--- config.mk ---
export PLATFORM = asap7
export DESIGN_NAME = i2s_tx_fifo_param
export DESIGN_NICKNAME = d
export VERILOG_FILES = /design/src/rtl/i2s_tx_fifo_param.sv
export SDC_FILE = /design/constraint.sdc
export NUM_CORES = 1
export LEC_CHECK = 0
export BUFFER_PORTS_ARGS = -buffer_cell BUFx4_ASAP7_75t_R
export CELL_PAD_IN_SITES_DETAIL_PLACEMENT = 0
export CELL_PAD_IN_SITES_GLOBAL_PLACEMENT = 1
export CORE_MARGIN = 2
export CORE_UTILIZATION = 45
export CORNER = BC
export CTS_CLUSTER_SIZE = 24
export DETAILED_ROUTE_END_ITERATION = 10
export PLACE_DENSITY = 0.82
export SETUP_SLACK_MARGIN = 2.0
export SLEW_MARGIN = 40
export SYNTH_ARGS = -nofsm -noshare
export SYNTH_HDL_FRONTEND = slang
export SYNTH_SLANG_ARGS = --single-unit
--- constraint.sdc ---
# times in ps, capacitances in fF
create_clock -name clk_in -period 300 [get_ports clk_in]
set_input_delay 30 -clock clk_in [delete_from_list [all_inputs] [get_ports clk_in]]
set_output_delay 30 -clock clk_in [all_outputs]
set_load 1 [all_outputs]
--- src/rtl/i2s_tx_fifo_param.sv ---
// rtl/i2s_tx_fifo_param.sv - FIFO-buffered stereo DAC serialiser (I2S, left- and right-justified)
// Frames are popped into shadow registers at each left-slot start; BCLK is divided from clk_in.
module i2s_tx_fifo_param #(
  parameter int CLK_DIV    = 2,
  parameter int SAMPLE_W   = 16,
  parameter int SLOT_W     = 32,
  parameter int FIFO_DEPTH = 4
) (
  input  logic                clk_in,
  input  logic                rst_n,
  input  logic                enable,
  input  logic [1:0]          mode,
  input  logic                s_valid,
  output logic                s_ready,
  input  logic [SAMPLE_W-1:0] s_left,
  input  logic [SAMPLE_W-1:0] s_right,
  output logic                AUD_BCLK,
  output logic                AUD_DACLRCK,
  output logic                AUD_DACDAT,
  output logic                frame_start,
  output logic                underrun,
  output logic [7:0]          underrun_cnt
);
  localparam int AW = (FIFO_DEPTH > 1) ? $clog2(FIFO_DEPTH) : 1;
  localparam int CW = AW + 1;
  localparam int BW = (SLOT_W > 1) ? $clog2(SLOT_W) : 1;
  localparam int DW = (CLK_DIV > 1) ? $clog2(CLK_DIV) : 1;
  localparam logic [BW-1:0] B_LAST   = BW'(SLOT_W - 1);
  localparam logic [BW-1:0] RJ_OFF   = BW'(SLOT_W - SAMPLE_W);
  localparam logic [DW-1:0] D_LAST   = DW'(CLK_DIV - 1);
  localparam logic [CW-1:0] CNT_FULL = CW'(FIFO_DEPTH);

  typedef enum logic {ST_IDLE, ST_RUN} state_t;

  logic [1:0]              rst_sync_q;
  logic                    rst_ni;
  logic [2*SAMPLE_W-1:0]   mem_q [FIFO_DEPTH];
  logic [AW-1:0]           wr_ptr_q, rd_ptr_q;
  logic [CW-1:0]           count_q;
  state_t                  state_q;
  logic [DW-1:0]           div_q;
  logic [BW-1:0]           bit_q;
  logic                    bclk_q, lrck_q, dat_q, lj_prev_q;
  logic                    frame_start_q, underrun_q;
  logic [SAMPLE_W-1:0]     left_q, right_q;
  logic [1:0]              mode_q;
  logic [7:0]              urun_cnt_q;

  logic                    push, pop, fall, wrap, boundary, load, empty;
  logic [2*SAMPLE_W-1:0]   head;
  logic [BW-1:0]           bit_d;
  logic                    lrck_d, lj_d, direct_d, dat_d;
  logic [SAMPLE_W-1:0]     left_d, right_d, slot_x;
  logic [1:0]              mode_d;

  // Bit of sample x at slot position p, left-justified or right-justified.
  function automatic logic serial_bit(input logic [SAMPLE_W-1:0] x, input logic [BW-1:0] p,
                                      input logic rj);
    logic [SAMPLE_W-1:0] sh;
    if (rj) sh = (p >= RJ_OFF) ? (x << (p - RJ_OFF)) : '0;
    else    sh = x << p;
    return sh[SAMPLE_W-1];
  endfunction

  always_ff @(posedge clk_in or negedge rst_n) begin
    if (!rst_n) rst_sync_q <= 2'b00;
    else        rst_sync_q <= {rst_sync_q[0], 1'b1};
  end
  assign rst_ni = rst_sync_q[1];

  always_comb begin
    empty    = (count_q == '0);
    s_ready  = (count_q != CNT_FULL);
    push     = s_valid && s_ready;
    fall     = (state_q == ST_RUN) && bclk_q && (div_q == D_LAST);
    wrap     = fall && (bit_q == B_LAST);
    boundary = wrap && lrck_q;
    load     = enable && ((state_q == ST_IDLE) || boundary);
    pop      = load && !empty;
    head     = mem_q[rd_ptr_q];
    left_d   = load ? (pop ? head[2*SAMPLE_W-1:SAMPLE_W] : '0) : left_q;
    right_d  = load ? (pop ? head[SAMPLE_W-1:0] : '0) : right_q;
    mode_d   = load ? mode : mode_q;
    bit_d    = ((state_q == ST_IDLE) || wrap) ? '0 : bit_q + 1'b1;
    lrck_d   = (state_q == ST_IDLE) ? 1'b0 : (wrap ? ~lrck_q : lrck_q);
    slot_x   = lrck_d ? right_d : left_d;
    lj_d     = serial_bit(slot_x, bit_d, 1'b0);
    direct_d = serial_bit(slot_x, bit_d, mode_d == 2'd2);
    // I2S (and reserved mode) replays the previous left-justified bit: one BCLK of delay.
    dat_d    = (mode_d == 2'd1 || mode_d == 2'd2) ? direct_d : lj_prev_q;
  end

  always_ff @(posedge clk_in) begin
    if (push) mem_q[wr_ptr_q] <= {s_left, s_right};
  end

  always_ff @(posedge clk_in or negedge rst_ni) begin
    if (!rst_ni) begin
      wr_ptr_q <= '0;
      rd_ptr_q <= '0;
      count_q  <= '0;
    end else begin
      if (push) wr_ptr_q <= wr_ptr_q + 1'b1;
      if (pop)  rd_ptr_q <= rd_ptr_q + 1'b1;
      if (push && !pop)      count_q <= count_q + 1'b1;
      else if (pop && !push) count_q <= count_q - 1'b1;
    end
  end

  always_ff @(posedge clk_in or negedge rst_ni) begin
    if (!rst_ni) begin
      state_q       <= ST_IDLE;
      div_q         <= '0;
      bit_q         <= '0;
      bclk_q        <= 1'b0;
      lrck_q        <= 1'b0;
      dat_q         <= 1'b0;
      lj_prev_q     <= 1'b0;
      frame_start_q <= 1'b0;
      underrun_q    <= 1'b0;
      left_q        <= '0;
      right_q       <= '0;
      mode_q        <= 2'd0;
      urun_cnt_q    <= 8'd0;
    end else begin
      frame_start_q <= load;
      underrun_q    <= load && empty;
      if (load && empty && urun_cnt_q != 8'hFF) urun_cnt_q <= urun_cnt_q + 8'd1;
      if (load) begin
        left_q  <= left_d;
        right_q <= right_d;
        mode_q  <= mode_d;
      end
      case (state_q)
        ST_IDLE: begin
          if (enable) begin
            state_q   <= ST_RUN;
            div_q     <= '0;
            bclk_q    <= 1'b0;
            bit_q     <= bit_d;
            lrck_q    <= lrck_d;
            dat_q     <= dat_d;
            lj_prev_q <= lj_d;
          end
        end
        default: begin
          if (div_q == D_LAST) begin
            div_q  <= '0;
            bclk_q <= ~bclk_q;
          end else begin
            div_q <= div_q + 1'b1;
          end
          if (boundary && !enable) begin
            state_q   <= ST_IDLE;
            div_q     <= '0;
            bclk_q    <= 1'b0;
            bit_q     <= '0;
            lrck_q    <= 1'b0;
            dat_q     <= 1'b0;
            lj_prev_q <= 1'b0;
          end else if (fall) begin
            bit_q     <= bit_d;
            lrck_q    <= lrck_d;
            dat_q     <= dat_d;
            lj_prev_q <= lj_d;
          end
        end
      endcase
    end
  end

  assign AUD_BCLK     = bclk_q;
  assign AUD_DACLRCK  = lrck_q;
  assign AUD_DACDAT   = dat_q;
  assign frame_start  = frame_start_q;
  assign underrun     = underrun_q;
  assign underrun_cnt = urun_cnt_q;
endmodule

# ---- Word level (Yosys, flattened, before mapping)
# Memory sizes are Yosys's and may differ from the RTL's.
# Index checks and enable logic that the tools add are counted.
dict set report word_totals {
  rom_bits 0
  mem_bits_rw 128
  ff_bits 64
  out_inout_bits 14
  latch_bits 0
  n_memories 1
  elab_cells 105
}
# name words width rd rd_clocked_by_memory_dff wr line_no
set mem_list {}
lappend mem_list {mem_q 4 32 1 0 1 37} ;# logic [2*SAMPLE_W-1:0] mem_q [FIFO_DEPTH];
dict set report op_classes {
  order_cmp 1
  div_mod_pow 0
  n_bitwise 3
  n_reduce_logical 24
  shift 2
  n_mul 0
  add_sub_neg 8
  n_eq_ne 7
  n_mux 42
}
# op count
set ops {}
lappend ops {{$mux W16} 7}
lappend ops {{$shl A16 B5 Y16} 2}
lappend ops {{$mux W1} 27}
lappend ops {{$mux W5} 5}
lappend ops {{$logic_and A1 B1 Y1} 12}
lappend ops {{$add A8 B1 Y8 const B} 1}
lappend ops {{$ne A8 B8 Y1 const B} 1}
lappend ops {{$mux W3} 2}
lappend ops {{$ne A3 B1 Y1 const B} 2}
lappend ops {{$add A5 B1 Y5 const B} 1}
lappend ops {{$eq A5 B5 Y1 const B} 1}
lappend ops {{$ge A5 B5 Y1 const B} 1}
lappend ops {{$sub A5 B5 Y5 const B} 1}
lappend ops {{$add A2 B1 Y2 const B} 2}
lappend ops {{$logic_not A1 Y1} 4}
lappend ops {{$reduce_and A2 Y1} 2}
lappend ops {{$reduce_bool A2 Y1} 2}
lappend ops {{$add A3 B1 Y3 const B} 1}
lappend ops {{$logic_not A3 Y1} 1}
lappend ops {{$logic_or A1 B1 Y1} 3}
lappend ops {{$ne A3 B3 Y1 const B} 1}
lappend ops {{$not A1 Y1} 3}
lappend ops {{$sub A3 B1 Y3 const B} 1}
lappend ops {{$eq A2 B1 Y1 const B} 1}
lappend ops {{other kinds (3)} 3}

# ---- Longest topological paths before layout
# Gate-level depths: netlist of run 1.
dict set report logic_depth {
  ltp_word 17
  ltp_mapped 14
}

# ---- Least setup slack after synthesis of run 1
# No wires, ideal clock.
dict set report synth_path {
  path_type {register to register}
  from {register bit_q[1]}
  to {register lj_prev_q}
  period_less_slack_ps 295.2
  slack_ps 4.8
  stages_incl_launch_ff 13
  required_ps 294.7
  path_buffers 3
  arrival_time_ps 290.0
  path_cell_list {DFFASRHQNx1 > BUFx6f > OR4x1 > BUFx3 > OAI21x1 > BUFx3 > OA211x2 > OR5x1 > OA211x2 > AO21x1 > OA211x2 > OA221x2 > AO22x2}
}
dict set report synth_via {
  elab_chain_len 13
}
# item line_no
set synth_rtl {}
lappend synth_rtl {{start, declared} 42} ;# logic [BW-1:0] bit_q;
lappend synth_rtl {{start signal, assigned} 140} ;# bit_q <= bit_d;
lappend synth_rtl {{start signal, assigned} 162} ;# bit_q <= bit_d;
lappend synth_rtl {{$eq A5 B5 Y1} 76} ;# wrap = fall && (bit_q == B_LAST);
lappend synth_rtl {{$logic_and A1 B1 Y1} 76}
lappend synth_rtl {{$logic_and A1 B1 Y1} 77} ;# boundary = wrap && lrck_q;
lappend synth_rtl {{$logic_or A1 B1 Y1} 78} ;# load = enable && ((state_q == ST_IDLE) || boundary);
lappend synth_rtl {{$logic_and A1 B1 Y1} 78}
lappend synth_rtl {{$logic_and A1 B1 Y1} 79} ;# pop = load && !empty;
lappend synth_rtl {{$mux W16, on equally long branches (2 in a row)} {81, 82}}
lappend synth_rtl {{$mux W16} 86} ;# slot_x = lrck_d ? right_d : left_d;
lappend synth_rtl {{$shl A16 B5 Y16} 61} ;# else sh = x << p;
lappend synth_rtl {{$mux W1} 161} ;# end else if (fall) begin
lappend synth_rtl {{$mux W1} 153} ;# if (boundary && !enable) begin
lappend synth_rtl {{$mux W1} 134} ;# case (state_q)
lappend synth_rtl {{end signal, assigned} 143} ;# lj_prev_q <= lj_d;
lappend synth_rtl {{end signal, assigned} 165} ;# lj_prev_q <= lj_d;
lappend synth_rtl {{end, declared} 43} ;# logic bclk_q, lrck_q, dat_q, lj_prev_q;
# Parallel ways exist; a longest one is shown, timed or not. The select of a mux whose other input is x is not followed.
# A chain may end at the register's enable or synchronous reset.

# ---- Final worst setup path of run 1
dict set report layout_path {
  from {register bclk_q, in the netlist AUD_BCLK}
  to {register lj_prev_q}
}
dict set report layout_via {
  elab_chain_len 14
}
# item line_no
set layout_rtl {}
lappend layout_rtl {{start, declared} 43}
lappend layout_rtl {{start signal, assigned} 149} ;# bclk_q <= ~bclk_q;
lappend layout_rtl {{$logic_and A1 B1 Y1 (*) (2 in a row)} 75} ;# fall = (state_q == ST_RUN) && bclk_q && (div_q == D_LAST);
lappend layout_rtl {{$logic_and A1 B1 Y1} 76}
lappend layout_rtl {{$logic_and A1 B1 Y1} 77}
lappend layout_rtl {{$logic_or A1 B1 Y1} 78}
lappend layout_rtl {{$logic_and A1 B1 Y1} 78}
lappend layout_rtl {{$logic_and A1 B1 Y1} 79}
lappend layout_rtl {{$mux W16, on equally long branches (2 in a row)} {81, 82}}
lappend layout_rtl {{$mux W16} 86}
lappend layout_rtl {{$shl A16 B5 Y16} 61}
lappend layout_rtl {{$mux W1} 161}
lappend layout_rtl {{$mux W1} 153}
lappend layout_rtl {{$mux W1} 134}
# Mark *: on every way between the ends. The rest lies on a longest branch, timed or not. The select of a mux whose other input is x is not followed.

==> impl_metrics.ini, run 1 <==
[layout]
diodes = 0
fillers = 1447
multi_input_area_um2 = 58.6
drive_above_1_share_pct = 29.5
area_growth_syn_to_layout_pct = 18.9
layout_common_cells = 168 x AO21x1, 144 x NOR2x1, 128 x DFFHQNx1, 98 x INVx1, 72 x BUFx2
nets = 1201
seqCellArea_um2 = 61.6
fin_cells = 1299
final_common_cell = AO21x1

[timing]
rsz0062_at_grt = false
fmax_mhz = 3460
finalSetupViolations = 0
finalCriticalPeriod_ps = 289
tns_ps = 0
worst_pin_slew_ps = 84.1
post-route-period-util_pct = 96.3
slew_viol_final = 0
hold_viol_final = 0
skew_ps = 8.46
slew_headroom_pct = 73.7

[clock_network]
root_buffer = BUFx4
clock_latency_ps = 67
clk_pin_slew_ps = 14
cts.sinks = 192
cts_tree = done
clockBufferDepth = 2
htreeDepth = 4
cts_made_buffers = 17

[critical_path]
reg2reg_from = AUD_BCLK
critPathMaxFanout = 12
path_cells = OR4x1 > OAI21x1 > NAND2x2 > BUFx6f > AO32x1 > AO32x1 > OR4x1 > AO21x1 > OA221x2 > AO22x2
slowest_delay_ps = 52
r2r-end = lj_prev_q
path_class = flip-flop to flip-flop
critical_path_arrival_ps = 348
r2r_slack_ps = 11
reg2regPathDepth = 10
slowest_stage = DFFASRHQNx1
cp-start-kind = flip-flop
worstPathRequired_ps = 359
crit_path_end_kind = flip-flop

[floorplan]
initial_core_util_pct = 46.0
coreArea_um2 = 284
die_w_um = 21.0
io_pins = 52
rows = 62
dieArea_um2 = 443
die_h_um = 21.0

[place]
hpwl_mm = 1.79
routabilityCongestion = 0.554
io_buffers = 51
dpl.cell_count = 1192

[power]
powerDensity_nw_per_um2 = 25300
p_total_mw = 3.93
leakage_nw = 93.7
ir_drop_v = 0.00732

[synth]
synthCells = 979
ys_ff_latch = 192
synth-xor-area-share_pct = 1.84
synth_top_area_share_pct = 28.6
synthArstFlopShare_pct = 33.3
synth_top_area_cell = DFFHQNx1
ys.flop_type = DFFHQNx1
ys_seq_area_share_pct = 47.1
synth_area_leaders = DFFHQNx1 29%, DFFASRHQNx1 19%, AO21x1 11%
synth_compound_area_share_pct = 23.3
synth_warnings = 1
synthAdderAreaFrac_pct = 0
syn_avg_cell_area_um2 = 0.133
ys_types = 33
synth_area_um2 = 131
synth_comb_area_leader = compound AO/OA/AOI/OAI gates
synth_simple_gate_area_share_pct = 19.6

[drt]
vias = 8804
drt_iter0_drc = 237
routed_via_density = 6.78
routedWlPerCell_um = 1.91
drc = 0
drt-total-wl_mm = 2.48
antenna_left = 0
drt-pass1-iter-count = 4

[grt]
grtUsagem2_pct = 16.5
grt_pass1_vias = 8086
top_usage_layer = M2
gr-total-overflow = 0
grt_usage_pct = 6.92
gr-usage-m4_pct = 1.65
grt_max_degree = 34
m3_usage_pct = 13.9
grt_pass1_wl_mm = 4.00

[min_path]
worstHoldPathType = input port to flip-flop
min_path_cells = 3
hold_start = mode[0]
hold_path_end = mode_q[0]

[status]
status = completed

[flow_run]
drv_cap = 0
[state kept, by name, indices dropped and copies added (netlist names)]
signal        cells
AUD_BCLK          1
AUD_DACDAT        1
AUD_DACLRCK       1
bit_q             5
count_q           3
div_q             1
frame_start       1
left_q           16
lj_prev_q         1
mem_q           128
mode_q            2
rd_ptr_q          2
right_q          16
rst_sync_q        2
state_q           1
underrun          1
underrun_cnt      8
wr_ptr_q          2
[power breakdown]
| part | switching [mW] | total (mW) | leakage (nW) | internal (mW) |
|---|---|---|---|---|
| registers | 0.268 | 1.76 | 26.8 | 1.49 |
| logic | 0.543 | 1.26 | 61.0 | 0.712 |
| clock network | 0.426 | 0.916 | 5.90 | 0.489 |
[worst max-delay path by stage]
stage              from         to  slack [ps]  cells past startpoint
2_1_floorplan  bit_q[1]  lj_prev_q           5                     12
3_3_place_gp      div_q  lj_prev_q          12                     10
3_5_place_dp      div_q  lj_prev_q          11                     10
4_1_cts           div_q  lj_prev_q           6                     10
5_1_grt        AUD_BCLK  lj_prev_q           3                     10
6_report       AUD_BCLK  lj_prev_q          11                     10
[kinds of logic after synthesis]
kind of cell           after synthesis
XOR/XNOR                            15
flip-flops                         192
AO/OA/AOI/OAI                      302
other                                1
buffers and inverters              180
AND/OR/NAND/NOR                    289
[cell type report]
| class | instances | area share [%] |
|---|---|---|
| Sequential cell | 192 | 39.6 |
| Multi-Input combinational cell | 606 | 37.7 |
| Timing Repair Buffer | 180 | 10.9 |
| Clock buffer | 20 | 3.01 |
| Inverter | 101 | 2.88 |
| Tap cell | 124 | 2.33 |
| Tie cell | 65 | 1.83 |
| Clock inverter | 11 | 1.68 |
[layer usage]
| metal | vias to the layer above | share of wire [%] | routed length [µm] |
|---|---|---|---|
| M1 | 3555 | - | - |
| M2 | 4806 | 42 | 1040 |
| M3 | 401 | 49 | 1200 |
| M4 | 42 | 7.5 | 187 |
| M5 | 0 | 1.9 | 48 |
| M6 | 0 | 0 | 0 |
| M7 | - | 0 | 0 |
[worst max-delay path, delay by kind of cell, from the launching register on]
kind | cells | cell delay (ps)
AO/OA/AOI/OAI | 6 | 129
AND/OR/NAND/NOR | 3 | 80
flip-flops | 1 | 52
buffers and inverters | 1 | 19
[timing repair]
action,in CTS,in global routing
setup endpoints to repair,0,1
gates resized for setup,0,3
hold endpoints to repair,135,0
hold buffers,72,0
setup buffers,0,4
[per-stage QoR]
stage          worst slack, ps  cell area (µm²)  hold WS (ps)  utilization, %
2_1_floorplan             4.76              133          13.1               -
3_3_place_gp              12.0              142          27.2            49.9
3_5_place_dp              10.8              142          27.3            50.1
4_1_cts                   6.37              155          1.06            54.6
5_1_grt                   2.77              155         0.443            54.7
6_report                  11.0              155          2.15            54.7
[synth_stat cells (all sizes together) (2+ instances only)]
| master | n |
|---|---|
| OR3 | 18 |
| DFFASRHQN | 64 |
| OA211 | 58 |
| AO221 | 3 |
| NOR2 | 144 |
| OA21 | 10 |
| DFFHQN | 128 |
| NAND2 | 56 |
| AND2 | 11 |
| INV | 101 |
| OR2 | 32 |
| AO32 | 24 |
| AND4 | 5 |
| XOR2 | 2 |
| XNOR2 | 13 |
| AOI21 | 3 |
| BUF | 79 |
| OR5 | 3 |
| OAI21 | 31 |
| OR4 | 7 |
| OAI22 | 2 |
| AO21 | 168 |
| AND3 | 12 |
No activity file was read; power rests on OpenSTA's default activity.
==> run 2, diff against run 1 <==
--- a/config.mk
+++ b/config.mk
@@ -14,6 +14,7 @@
 export CTS_CLUSTER_SIZE = 24
 export DETAILED_ROUTE_END_ITERATION = 10
 export PLACE_DENSITY = 0.82
+export RECOVER_POWER = 50
 export SETUP_SLACK_MARGIN = 2.0
 export SLEW_MARGIN = 40
 export SYNTH_ARGS = -nofsm -noshare
==> run 2 against run 1 <==
Via count down 0.43%. Highest routed layer unchanged. Clock skew up 0.077 ps. Global-route usage unchanged. Final area down 0.45%. Critical endpoint unchanged. Sequential share of layout area up 0.18 points. Critical path type unchanged. Die area unchanged.
==> impl_metrics.ini, run 2 (same netlist as run 1, synthesis figures left out) <==
[status]
status = completed

[critical_path]
critical_path_arrival_ps = 351
crit_path_end_kind = flip-flop
worstPathRequired_ps = 359
critPathMaxFanout = 6
path_class = flip-flop to flip-flop
cp-start-kind = flip-flop
r2r_slack_ps = 8

[layout]
finalInstanceArea_um2 = 155
nets = 1201
final_util_pct = 54.5
fin_cells = 1299
regMostFlops = mem_q
diodes = 0
multi_input_area_um2 = 58.6
fillers = 1455
seqCellArea_um2 = 61.6
area_growth_syn_to_layout_pct = 18.4
largest_register_ffs = 128
reg_top3 = mem_q: 128 flops, left_q: 16 flops, right_q: 16 flops
final_common_cell = AO21x1
drive_above_1_share_pct = 29.3
layout_common_cells = 168 x AO21x1, 144 x NOR2x1, 128 x DFFHQNx1, 99 x INVx1, 81 x BUFx2

[power]
ir_drop_v = 0.00733
leakage_nw = 92.7
powerDensity_nw_per_um2 = 25400

[timing]
slew_headroom_pct = 58.1
finalSetupViolations = 0
finalCriticalPeriod_ps = 292
post-route-period-util_pct = 97.3
tns_ps = 0
fmax_mhz = 3430
rsz0062_at_grt = false
skew_ps = 8.54
worst_pin_slew_ps = 134
hold_viol_final = 0
slew_viol_final = 0
fin_hold_ws_ps = 2.18

[place]
io_buffers = 51
hpwl_mm = 1.79
routabilityCongestion = 0.554
place_area_um2 = 142
dpl.cell_count = 1192

[drt]
vias = 8766
drt_iter0_drc = 241
drt-pass1-iter-count = 4
antenna_left = 0
routedWlPerCell_um = 1.91
drc = 0
routed_via_density = 6.75
wl_m3_mm = 1.20
dr_wl_m4_um = 182
wl_m2_mm = 1.04
drt-total-wl_mm = 2.48

[floorplan]
initial_core_util_pct = 46.0
io_pins = 52
rows = 62
die_w_um = 21.0
coreArea_um2 = 284
dieArea_um2 = 443
die_h_um = 21.0

[min_path]
worstHoldPathType = input port to flip-flop

[clock_network]
cts_tree = done
root_buffer = BUFx4
clockBufferDepth = 2
clk_pin_slew_ps = 14
clock_latency_ps = 67
htreeDepth = 4
cts_made_buffers = 17
cts.sinks = 192

[grt]
grt_pass1_vias = 8086
grt_pass1_wl_mm = 4.00
gr-total-overflow = 0
grt_max_degree = 34
grt_usage_pct = 6.92

[flow_run]
drv_cap = 0
run 2: power by group:
part | internal [mW] | total [mW] | switching, mW
clock | 0.490 | 0.916 | 0.426
combinational | 0.711 | 1.25 | 0.542
sequential | 1.49 | 1.76 | 0.267
total | 2.69 | 3.93 | 1.24
run 2: repair_timing:
action | 4_1_cts | 5_1_grt
resized for setup | 0 | 3
setup buffers | 0 | 4
endpoints found under the setup margin | 0 | 1
hold buffers | 72 | 0
endpoints found under the hold margin | 135 | 0
run 2: layer usage:
metal	part of all wire, %	track usage, %	up-vias
M7	0	0	-
M6	0	0	0
M5	2.0	1.54	0
M4	7.3	1.65	44
M3	49	13.9	379
M2	42	16.5	4788
M1	-	-	3555
run 2: per-stage QoR:
step | total power [mW] | worst slack (ps)
after floorplan | 2.88 | 4.76
after CTS | 3.95 | 6.37
final | 3.93 | 8.09
after detailed placement | 3.03 | 10.8
after global placement | 3.02 | 12.0
after global routing | 4.05 | 1.89
run 2: worst paths after layout:
check / to / from / cells after the start
max: lj_prev_q / AUD_BCLK / 11
min: mode_q[0] / mode[0] / 3
max reg2reg: lj_prev_q / AUD_BCLK / 11
min reg2reg: rst_sync_q[1] / rst_sync_q[0] / 1
max in group asynchronous: left_q[10] / rst_sync_q[1] / 4
min in group asynchronous: rst_sync_q[0] / rst_n / 5
run 2: final cells by class:
cell class,instances,share of cell area (%)
tie cells,65,1.84
inverters,101,2.88
multi-input cells,606,37.9
clock buffers,20,3.03
repair buffers,180,10.5
flip-flops and latches,192,39.8
clock inverters,11,1.69
well taps,124,2.34
run 2: worst max-delay path, cell delays in order (launching register included):
cell and delay (ps):
DFFASRHQNx1 52, OR4x1 21, OAI21x1 15, BUFx6f 18, BUFx2 19, OA211x2 29
AO221x1 25, OA211x2 28, OR3x1 21, AND3x1 13, OA221x2 25, AO22x2 20
==> run 3, diff against run 2 <==
--- a/config.mk
+++ b/config.mk
@@ -9,11 +9,12 @@
 export CELL_PAD_IN_SITES_DETAIL_PLACEMENT = 0
 export CELL_PAD_IN_SITES_GLOBAL_PLACEMENT = 1
 export CORE_MARGIN = 2
-export CORE_UTILIZATION = 45
+export CORE_UTILIZATION = 25
 export CORNER = BC
+export CTS_BUF_LIST = BUFx4_ASAP7_75t_R BUFx8_ASAP7_75t_R BUFx16f_ASAP7_75t_R
 export CTS_CLUSTER_SIZE = 24
 export DETAILED_ROUTE_END_ITERATION = 10
-export PLACE_DENSITY = 0.82
+export PLACE_DENSITY = 0.52
 export RECOVER_POWER = 50
 export SETUP_SLACK_MARGIN = 2.0
 export SLEW_MARGIN = 40
==> constraint.sdc (replaced) <==
# times in ps, capacitances in fF
create_clock -name clk_in -period 330 [get_ports clk_in]
set_input_delay 33 -clock clk_in [delete_from_list [all_inputs] [get_ports clk_in]]
set_output_delay 33 -clock clk_in [all_outputs]
set_load 1 [all_outputs]
==> run 3 against run 2 <==
Fmax decreased by 7.0%. Sequential share of layout area increased by 0.62 points. Combinational power decreased by 9.6%. Critical endpoint unchanged. Count of clock-buffer cells in the layout increased by 2.
==> impl_metrics.ini, run 3 (same netlist as run 1, synthesis figures left out) <==
[min_path]
hold_start = s_left[12]
min_path_cells = 3
hold_path_end = mem_q[1][28]
worstHoldPathType = input port to flip-flop

[floorplan]
coreArea_um2 = 517
io_pins = 52
die_w_um = 26.9
rows = 84
die_h_um = 26.9
dieArea_um2 = 722
initial_core_util_pct = 25.3

[timing]
worst_pin_slew_ps = 158
slew_headroom_pct = 50.6
hold_viol_final = 0
fmax_mhz = 3190
rsz0062_at_grt = false
slew_viol_final = 0
finalCriticalPeriod_ps = 314
skew_ps = 8.08
fin_ws_ps = 16.0
fin_hold_ws_ps = 4.84
finalSetupViolations = 0
tns_ps = 0
post-route-period-util_pct = 95.1

[status]
status = completed

[grt]
grt_usage_pct = 4.95
grt_pass1_wl_mm = 4.51
gr-total-overflow = 0
grt_pass1_vias = 7903
grt_max_degree = 63

[drt]
drt_iter0_drc = 163
routedWlPerCell_um = 2.25
drc = 0
vias = 8724
drt-pass1-iter-count = 3
antenna_left = 0
drt-total-wl_mm = 2.94
routed_via_density = 6.69

[layout]
seqCellArea_um2 = 61.6
reg_top3 = mem_q: 128 flops, left_q: 16 flops, right_q: 16 flops
regMostFlops = mem_q
fillers = 2406
multi_input_area_um2 = 58.6
largest_register_ffs = 128
nets = 1162
layout_common_cells = 168 x AO21x1, 144 x NOR2x1, 128 x DFFHQNx1, 101 x INVx1, 65 x TIEHIx1
finalInstanceArea_um2 = 152
drive_above_1_share_pct = 26.6
area_growth_syn_to_layout_pct = 16.6
diodes = 0
final_common_cell = AO21x1

[place]
io_buffers = 51
hpwl_mm = 2.04
routabilityCongestion = 0.543
place_ws_ps = 22.3
place_area_um2 = 141

[power]
ir_drop_v = 0.00525
powerDensity_nw_per_um2 = 24100
p_total_mw = 3.67
leakage_nw = 89.8

[clock_network]
cts_made_buffers = 17
clockBufferDepth = 2
cts_setup_buffers = 0
root_buffer = BUFx8
cts_tree = done
clk_pin_slew_ps = 14
clock_latency_ps = 63
htreeDepth = 4
cts.sinks = 192

[critical_path]
path_class = flip-flop to flip-flop
critical_path_arrival_ps = 368
critPathMaxFanout = 17
worstPathRequired_ps = 384
reg2regPathDepth = 10
crit_path_end_kind = flip-flop
r2r-end = lj_prev_q
cp-start-kind = flip-flop
r2r_slack_ps = 16
reg2reg_from = rd_ptr_q[1]
startpoint = rd_ptr_q[1]

[flow_run]
drv_cap = 0
[run 3: cell count changes in the layout (fill, tap and decap cells not counted), sizes merged]
cell / change
INV: +5
BUF: -37
CKINVDC: -6
[run 3: routing by layer]
metal | vias up | wire (µm) | GRT usage [%]
M7 | - | 0 | 0
M4 | 44 | 103 | 1.18
M6 | 0 | 0 | 0
M5 | 0 | 65 | 1.33
M1 | 3478 | - | -
M2 | 4964 | 1370 | 11.9
M3 | 238 | 1400 | 9.61
[run 3: power by group]
group / leakage [nW] / internal [mW] / total, mW / switching [mW]
logic: 56.1 / 0.636 / 1.13 / 0.494
clock network: 6.84 / 0.564 / 0.934 / 0.370
registers: 26.8 / 1.36 / 1.61 / 0.248
[run 3: metrics by stage]
step / cells / utilization, %
after floorplan: 1043 / -
after CTS: 1303 / 29.5
after detailed placement: 1216 / 27.3
after global placement: 1216 / 27.3
final: 1305 / 29.5
after global routing: 1305 / 29.5
[run 3: how the worst max path moves through the flow]
stage,endpoint,slack [ps],cells after the start
after floorplan,lj_prev_q,35,12
after global placement,lj_prev_q,24,10
after detailed placement,lj_prev_q,22,10
after CTS,lj_prev_q,19,10
after global routing,lj_prev_q,5,10
final,lj_prev_q,16,10
[run 3: layout make-up]
class	instances	share of cell area (%)
sequential	192	40.4
tap	168	3.22
multi-input combinational	606	38.5
clock buffer	22	4.20
tie	65	1.87
timing repair buffer	141	8.46
inverter	101	2.91
clock inverter	10	0.450
[run 3: what timing repair did]
| item | in CTS | in global routing |
|---|---|---|
| endpoints found under the hold margin | 131 | 0 |
| resized for setup | 0 | 0 |
| hold buffers | 55 | 0 |
[run 3: worst max-delay path: stages, from the launching register on]
cell and delay, ps:
DFFASRHQNx1 42, INVx1 27, BUFx2 39, OA211x2 38, OA211x2 24, AO221x1 22
OA211x2 26, OR3x1 21, AND3x1 15, OA221x2 25, AO22x2 19
